$ cat src/rtl/im_program_loader_pkg.sv
// Shared definitions for the instruction-memory program loader.
package im_program_loader_pkg;

    typedef enum logic [1:0] {
        IDLE   = 2'd0,
        HEADER = 2'd1,
        LOAD   = 2'd2
    } state_e;

    localparam int unsigned BYTES_PER_WORD = 4;
    localparam int unsigned BYTE_IDX_W     = 2;

endpackage

$ cat src/rtl/im_program_loader_byte_word_assembler.sv
// Collects little-endian bytes into a word; shared by the header and payload phases.
module im_program_loader_byte_word_assembler
    import im_program_loader_pkg::*;
#(
    parameter int unsigned DATA_WIDTH = 32
) (
    input  logic                  clock,
    input  logic                  reset,
    input  logic [7:0]            rx_byte,
    input  logic                  strobe,
    input  logic                  clear,
    output logic [DATA_WIDTH-1:0] word_c,
    output logic                  word_complete_c
);

    localparam int unsigned SHIFT_W = DATA_WIDTH - 8;

    logic [BYTE_IDX_W-1:0] byte_idx;
    logic [SHIFT_W-1:0]    shift_q;

    // Earlier bytes shift down so the newest byte always lands in the top lane.
    always_ff @(posedge clock or posedge reset) begin
        if (reset) begin
            byte_idx <= '0;
            shift_q  <= '0;
        end else if (clear) begin
            byte_idx <= '0;
            shift_q  <= '0;
        end else if (strobe) begin
            byte_idx <= byte_idx + BYTE_IDX_W'(1);
            shift_q  <= {rx_byte, shift_q[SHIFT_W-1:8]};
        end
    end

    // The completed word is presented in the same cycle as its final byte.
    assign word_c          = {rx_byte, shift_q};
    assign word_complete_c = strobe && (byte_idx == BYTE_IDX_W'(BYTES_PER_WORD - 1));

endmodule

$ cat src/rtl/im_program_loader.sv
// Loads a length-prefixed little-endian word stream into instruction memory.
module im_program_loader
    import im_program_loader_pkg::*;
#(
    parameter int unsigned DATA_WIDTH     = 32,
    parameter int unsigned ADDR_WIDTH     = 14,
    parameter int unsigned TIMEOUT_CYCLES = 1000000
) (
    input  logic                  clock,
    input  logic                  reset,
    input  logic                  start,
    input  logic [DATA_WIDTH-1:0] base_addr,
    input  logic [7:0]            rx_data,
    input  logic                  rx_valid,
    output logic                  rx_ready,
    output logic                  write,
    output logic [DATA_WIDTH-1:0] write_addr,
    output logic [DATA_WIDTH-1:0] write_data,
    output logic                  busy,
    output logic                  done,
    output logic                  error,
    output logic [DATA_WIDTH-1:0] word_count
);

    localparam int unsigned TMO_W = $clog2(TIMEOUT_CYCLES + 1);
    localparam logic [DATA_WIDTH:0] MEM_WORDS = (DATA_WIDTH + 1)'(1) << ADDR_WIDTH;

    state_e                state;
    logic [DATA_WIDTH-1:0] base_q;
    logic [DATA_WIDTH-1:0] total_q;
    logic [TMO_W-1:0]      tmo_q;

    logic                  xfer_c;
    logic                  start_c;
    logic                  word_done_c;
    logic [DATA_WIDTH-1:0] word_c;
    logic [DATA_WIDTH:0]   end_addr_c;

    assign xfer_c     = rx_valid && rx_ready;
    assign start_c    = start && !busy && (state == IDLE);
    assign end_addr_c = {1'b0, base_q} + {1'b0, word_c};

    im_program_loader_byte_word_assembler #(
        .DATA_WIDTH (DATA_WIDTH)
    ) u_assembler (
        .clock           (clock),
        .reset           (reset),
        .rx_byte         (rx_data),
        .strobe          (xfer_c),
        .clear           (start_c),
        .word_c          (word_c),
        .word_complete_c (word_done_c)
    );

    always_ff @(posedge clock or posedge reset) begin
        if (reset) begin
            state      <= IDLE;
            base_q     <= '0;
            total_q    <= '0;
            tmo_q      <= '0;
            rx_ready   <= 1'b0;
            write      <= 1'b0;
            write_addr <= '0;
            write_data <= '0;
            busy       <= 1'b0;
            done       <= 1'b0;
            error      <= 1'b0;
            word_count <= '0;
        end else begin
            write <= 1'b0;
            done  <= 1'b0;

            // Idle watchdog while a stream is expected; a completing byte below overrides it.
            if (state != IDLE) begin
                if (xfer_c) begin
                    tmo_q <= '0;
                end else if (tmo_q == TMO_W'(TIMEOUT_CYCLES - 1)) begin
                    error    <= 1'b1;
                    busy     <= 1'b0;
                    rx_ready <= 1'b0;
                    state    <= IDLE;
                end else begin
                    tmo_q <= tmo_q + TMO_W'(1);
                end
            end

            case (state)
                IDLE: begin
                    // busy lingers for the done cycle, so a start there is ignored
                    busy <= 1'b0;
                    if (start_c) begin
                        base_q     <= base_addr;
                        word_count <= '0;
                        error      <= 1'b0;
                        busy       <= 1'b1;
                        rx_ready   <= 1'b1;
                        tmo_q      <= '0;
                        state      <= HEADER;
                    end
                end
                HEADER: begin
                    if (word_done_c) begin
                        if (word_c == '0) begin
                            done     <= 1'b1;
                            rx_ready <= 1'b0;
                            state    <= IDLE;
                        end else if (end_addr_c > MEM_WORDS) begin
                            error    <= 1'b1;
                            busy     <= 1'b0;
                            rx_ready <= 1'b0;
                            state    <= IDLE;
                        end else begin
                            total_q <= word_c;
                            state   <= LOAD;
                        end
                    end
                end
                LOAD: begin
                    if (word_done_c) begin
                        write      <= 1'b1;
                        write_addr <= base_q + word_count;
                        write_data <= word_c;
                        word_count <= word_count + DATA_WIDTH'(1);
                        if (word_count + DATA_WIDTH'(1) == total_q) begin
                            done     <= 1'b1;
                            rx_ready <= 1'b0;
                            state    <= IDLE;
                        end
                    end
                end
                default: state <= IDLE;
            endcase
        end
    end

endmodule
$ cat config.mk
export PLATFORM = ihp-sg13g2
export DESIGN_NAME = im_program_loader
export DESIGN_NICKNAME = d
export VERILOG_FILES = /design/src/rtl/im_program_loader_pkg.sv /design/src/rtl/im_program_loader_byte_word_assembler.sv /design/src/rtl/im_program_loader.sv
export SDC_FILE = /design/constraint.sdc
export NUM_CORES = 1
export LEC_CHECK = 0
export BUFFER_PORTS_ARGS = -buffer_cell sg13g2_buf_2
export CORE_ASPECT_RATIO = 0.5
export CORE_MARGIN = 20
export CORE_UTILIZATION = 25
export DETAILED_ROUTE_END_ITERATION = 8
export GPL_TIMING_DRIVEN = 0
export MAX_ROUTING_LAYER = Metal4
export PLACE_DENSITY = 0.52
export SLEW_MARGIN = 10
export SYNTH_ARGS = -nofsm -noshare
export SYNTH_HDL_FRONTEND = slang
export SYNTH_SLANG_ARGS = --single-unit
$ cat constraint.sdc
create_clock -name clock -period 4.9 [get_ports clock]
set_input_delay 0.98 -clock clock [delete_from_list [all_inputs] [get_ports clock]]
set_output_delay 0.98 -clock clock [all_outputs]
set_load 0.02 [all_outputs]
==> impl_metrics.yaml, run 1 <==
status:
  run_status: "finished clean"
floorplan:
  chipWidth_um: 480.9
  floorplan_core_area_mm2: 0.09494
  tapcell.inserted: 0
  row_count: 57
  floorplan.initialDensity_pct: 25.60
  die_area_mm2: 0.1253
  dieHeight_um: 260.5
  ioPinCount: 145
global_route:
  grt_pass1_vias: 12380
  grt_antenna_before_repair: 0
  grt.overflow.total: 0
  grt_pass1_wl_um: 95220
  grt_start_max_net_pins: 9
  groute.usage.overall_pct: 9.049
clock_tree:
  cts_hold_repair.buffers: 0
  clk_pin_slew_ps: 30
  clock-root-buffer: "buf_16"
  cts-buffers-inserted: 32
  clock-sinks: 213
  cts_tree: "built"
  clockBufferDepth: 3
  cts.repair.resized: 0
  h_tree_levels: 2
  clk_latency_ps: 260
  cts_setup_buffers: 0
layout:
  sequential_cell_area_mm2: 0.01043
  postLayoutCoreUtil_pct: 29.57
  insertedDiodeCount: 0
  layout_commonest_cell: "buf_1"
  multiInputGateArea_mm2: 0.01221
  areaGrowthSynthToFinish_pct: 15.52
  fin_cells: 1911
  final_layout_size_suffix_gt1_share_pct: 10.99
  final_cell_mix: "buf_1 (278), dfrbpq_1 (213), nand2_1 (188)"
  layout.cell_area.non_filler_mm2: 0.02807
  num-fill-cells: 6380
  final_nets: 1955
placed_design:
  detailedPlace.worstSlack_ps: 1103
  quantity_of_i_o_buffers_inserted_on_ports: 137
  dpl.cell_count: 1877
  detailed_place_hpwl_um: 52300
  placement.cell_area_mm2: 0.02655
  place.gp.congestion: 0.5599
route:
  drt-pass1-iter-count: 5
  dr_total_vias: 12110
  final_antenna_net_count: 0
  drc_errors: 0
  drt_first_iter_violations: 713
  detail_route.vias_per_cell: 6.334
  postRouteWirelength_um: 65190
  route.detailed.wl_per_inst_um: 34.11
sta:
  final.period_utilization_pct: 75.90
  max_slew_margin_pct: 84.10
  setup-violations-final: 0
  achievable-frequency_ghz: 0.2689
  slew_viol_final: 0
  worst_slack_ps: 1181
  timing_hold_violations_final: 0
  worst_pin_slew_ps: 398.7
  rsz0062_at_grt: "false"
  drv_fanout: 0
  finalCriticalPeriod_ps: 3719
  timing.clock.skew_ps: 7.761
yosys:
  ys.warnings.count: 1
  synth.cell_area_mm2: 0.02430
  syn_area_per_cell_um2: 15.18
  synth_seq_cells: 213
  synthesized_net_count: 1645
  yosysUniqueCellTypes: 34
  yosysSeqAreaShare_pct: 42.94
  synthesis.instances: 1601
power_and_ir_drop:
  p_leak_uw: 4.314
  report.power.total_uw: 6460
  power_density_mw_per_mm2: 230.1
  vdd.ir_drop.worst_mv: 9.910
setup_path:
  timing.critical_path.from: "word_count[2]"
  reg2regPathDepth: 22
  start_kind: "flip-flop"
  setup.worst_path.end_class: "flip-flop"
  critical_path_required_ps: 5010
  worst-path-max-fanout: 8
  cp.arrival_ps: 3830
  critical_path.reg2reg.endpoint: "rx_ready"
  endpoint: "rx_ready"
  critPathKind: "reg -> reg"
  worst_r2r_startpoint: "word_count[2]"
  r2r_slack_ps: 1180
run:
  timing.max_cap.violations: 0
min_path:
  holdCritPathClass: "reg -> reg"
==> worst min-delay path by stage <==
stage,from,end,slack (ps),depth (start not counted)
floorplan,total_q[23],total_q[23],260,1
global placement,write_addr[16],write_addr[16],270,2
detailed placement,total_q[30],total_q[30],270,1
CTS,total_q[30],total_q[30],280,1
global route,write_data[17],write_data[17],290,2
finish,total_q[30],total_q[30],280,1
==> routing by layer <==
| layer | global-route usage, % | routed length [µm] | part of all wire (%) | vias to the layer above |
|---|---|---|---|---|
| Metal1 | - | - | - | 6235 |
| Metal2 | 15.84 | 34140 | 52 | 5604 |
| Metal3 | 10.77 | 29140 | 45 | 266 |
| Metal4 | 0.1259 | 1906 | 2.9 | 0 |
| Metal5 | - | 0 | 0 | - |
==> stage by stage <==
step / setup TNS [ps] / hold slack, ps
after floorplan: 0 / 262.7
after detailed placement: 0 / 273.8
after global routing: 0 / 294.4
final: 0 / 277.4
after CTS: 0 / 281.0
after global placement: -343570 / 271.5
==> critical path: stages (launching register included) <==
cell	delay [ps]
dfrbpq_1	220
buf_16	100
buf_1	170
and4_1	210
buf_8	90
and4_1	180
buf_8	90
and4_1	150
buf_1	140
and2_1	110
buf_1	90
buf_1	200
and3_1	170
buf_1	140
nand2b_1	80
o21ai_1	100
a22oi_1	130
nor4_1	310
nand3_1	210
nor4_2	350
a21o_2	210
or2_1	70
nand3_1	60
==> kinds of logic after synthesis <==
kind of cell / synth area share [%]
simple gates: 21.23
compound gates: 14.54
buf+inv: 6.832
flops: 42.94
xor+xnor: 8.780
mux: 5.674
==> cell usage after synthesis <==
cell type,count,area share [%]
xnor2_1,97,5.8
nor4_2,3,0.27
buf_2,21,0.78
buf_16,1,0.19
nor4_1,23,1.0
nand3b_1,6,0.31
nor2b_1,19,0.71
a21o_1,33,1.7
nand2b_1,24,0.90
and3_1,18,0.94
mux2_1,76,5.7
a22oi_1,25,1.1
or3_1,7,0.37
nor3_1,37,1.4
buf_8,4,0.39
o21ai_1,165,6.2
a221oi_1,23,1.4
nand2_1,188,5.6
inv_1,43,0.96
nor3_2,1,0.067
a21o_2,1,0.060
and2_1,49,1.8
dfrbpq_1,213,43
xor2_1,50,3.0
or2_1,20,0.75
and4_1,7,0.42
buf_4,6,0.36
nand4_1,17,0.76
nand3_1,51,1.9
buf_1,139,4.2
or4_1,8,0.48
a21oi_1,110,4.1
nor2_1,114,3.4
nor2b_2,2,0.10
==> where the power goes <==
part | internal [µW] | total [µW] | switching (µW)
combinational | 798 | 2150 | 1350
clock | 995 | 1550 | 548
sequential | 2710 | 2760 | 51.7
total | 4500 | 6460 | 1950
==> registers in the layout, summed over array words and instances, names as in the netlist, 20 cells and up <==
name,cells
base_q,32
tmo_q,20
total_q,32
u_assembler.shift_q,24
word_count,32
write_addr,32
write_data,32
==> layout make-up <==
cell class,count,area share (%)
Multi-Input combinational cell,1174,43.48
Sequential cell,213,37.17
Timing Repair Buffer,276,8.020
Clock buffer,34,5.416
Buffer,171,5.080
Inverter,43,0.8337
(Power assumes the default switching activity.)
==> run 2, diff against run 1 <==
==> constraint.sdc (replaced) <==
create_clock -name clock -period 3 [get_ports clock]
set_input_delay 0.6 -clock clock [delete_from_list [all_inputs] [get_ports clock]]
set_output_delay 0.6 -clock clock [all_outputs]
set_load 0.02 [all_outputs]
==> run 2 against run 1 <==
Against the previous run: final cell count increased by 2.3%; combinational power increased by 73%; register-to-register slack got worse by 1100 ps; critical endpoint is now total_q[4].
==> impl_metrics.yaml, run 2 (synthesis gave the netlist of run 1 again) <==
status:
  run_status: "finished clean"
run:
  timing.max_cap.violations: 0
layout:
  insertedDiodeCount: 0
  num-fill-cells: 6368
  layout.cell_area.non_filler_mm2: 0.02892
  final_layout_size_suffix_gt1_share_pct: 14.12
  final_nets: 1998
  areaGrowthSynthToFinish_pct: 19.01
  fin_cells: 1954
  final_cell_mix: "buf_1 (294), dfrbpq_1 (202), nand2_1 (186)"
  layout_commonest_cell: "buf_1"
  postLayoutCoreUtil_pct: 30.46
global_route:
  grt_pass1_wl_um: 96290
  groute.usage.overall_pct: 9.122
  grt.overflow.total: 0
  grt_antenna_before_repair: 0
  grt_start_max_net_pins: 9
  grt_pass1_vias: 12400
placed_design:
  placement.cell_area_mm2: 0.02656
  place.gp.congestion: 0.5560
  quantity_of_i_o_buffers_inserted_on_ports: 137
  dpl.cell_count: 1877
  detailed_place_hpwl_um: 52830
clock_tree:
  clk_latency_ps: 260
  cts-buffers-inserted: 32
  h_tree_levels: 2
  clk_pin_slew_ps: 30
  clock-sinks: 213
  cts_hold_repair.buffers: 0
  cts_tree: "built"
  clockBufferDepth: 3
  clock-root-buffer: "buf_16"
route:
  dr_total_vias: 12400
  route.detailed.wl_per_inst_um: 34.04
  drt_first_iter_violations: 664
  drt-pass1-iter-count: 4
  drc_errors: 0
  final_antenna_net_count: 0
  detail_route.vias_per_cell: 6.345
  postRouteWirelength_um: 66520
min_path:
  holdCritPathClass: "reg -> reg"
  min_delay_path_depth: 1
floorplan:
  tapcell.inserted: 0
  chipWidth_um: 480.9
  floorplan_core_area_mm2: 0.09494
  ioPinCount: 145
  row_count: 57
  die_area_mm2: 0.1253
  dieHeight_um: 260.5
  floorplan.initialDensity_pct: 25.60
sta:
  achievable-frequency_ghz: 0.3476
  max_slew_margin_pct: 86.24
  final.period_utilization_pct: 95.88
  setup-violations-final: 0
  timing.clock.skew_ps: 9.284
  hold_slack_ps: 279.8
  finalCriticalPeriod_ps: 2876
  drv_fanout: 0
  slew_viol_final: 0
  rsz0062_at_grt: "true"
  timing_hold_violations_final: 0
  worst_pin_slew_ps: 345.0
setup_path:
  cp.arrival_ps: 3010
  critPathKind: "reg -> reg"
  critical_path.reg2reg.endpoint: "total_q[4]"
  start_kind: "flip-flop"
  timing.critical_path.from: "base_q[18]"
  critical_path_required_ps: 3130
  worst_r2r_startpoint: "base_q[18]"
  r2r_slack_ps: 120
  reg2regPathDepth: 21
  setup.worst_path.end_class: "flip-flop"
  worst-path-max-fanout: 8
  endpoint: "total_q[4]"
power_and_ir_drop:
  report.power.total_uw: 10880
  p_leak_uw: 4.274
  vdd.ir_drop.worst_mv: 8.980
  power_density_mw_per_mm2: 376.1
## run 2: how the worst min path moves through the flow
stage                           start          end
after global placement    total_q[30]  total_q[30]
after floorplan           total_q[23]  total_q[23]
after CTS                 total_q[30]  total_q[30]
final                     total_q[20]  total_q[20]
after global routing      total_q[16]  total_q[16]
after detailed placement  total_q[20]  total_q[20]
## run 2: layer usage
layer	routed length (µm)	track usage, %	vias to the layer above
Metal5	0	-	-
Metal4	2566	0.2351	0
Metal1	-	-	6300
Metal3	29210	10.75	351
Metal2	34740	15.99	5748
## run 2: repair_timing
item                                    4_1_cts  5_1_grt
pin swaps                                    22       36
endpoints found under the hold margin         0        0
endpoints found under the setup margin       39       39
resized for setup                            59       52
setup buffers                                18       48
## run 2: per-stage QoR
stage	TNS, ps	setup WS [ps]
2_1_floorplan	0	272.2
3_3_place_gp	-118610	-683.4
3_5_place_dp	-12480	-757.2
4_1_cts	-30.21	-30.21
5_1_grt	-522.4	-43.79
6_report	0	123.5
## run 2: final cells by class
cell class	instances	area, µm²	area share [%]
plain buffers	148	1285	4.442
clock buffers	34	1520	5.257
inverters	43	235.9	0.8156
multi-input cells	1174	12350	42.69
flip-flops and latches	213	10450	36.15
repair buffers	342	3079	10.65
## run 2: critical path, stage by stage (launching register included)
cell,delay [ps]
dfrbpq_1,160
buf_1,100
buf_2,160
nand2_1,120
nand3_1,140
a21oi_2,110
o21ai_1,80
a221oi_1,200
o21ai_1,110
buf_1,90
buf_1,70
nor2b_2,110
o21ai_1,110
a21oi_1,110
xnor2_1,120
nand4_1,130
or4_1,240
or4_1,210
buf_8,100
buf_4,80
buf_8,90
mux2_1,130
## run 2: where the power goes
part / internal, µW / switching, µW / total [µW]
Combinational: 1500 / 2200 / 3710
Clock: 1620 / 886 / 2510
Sequential: 4440 / 217 / 4660
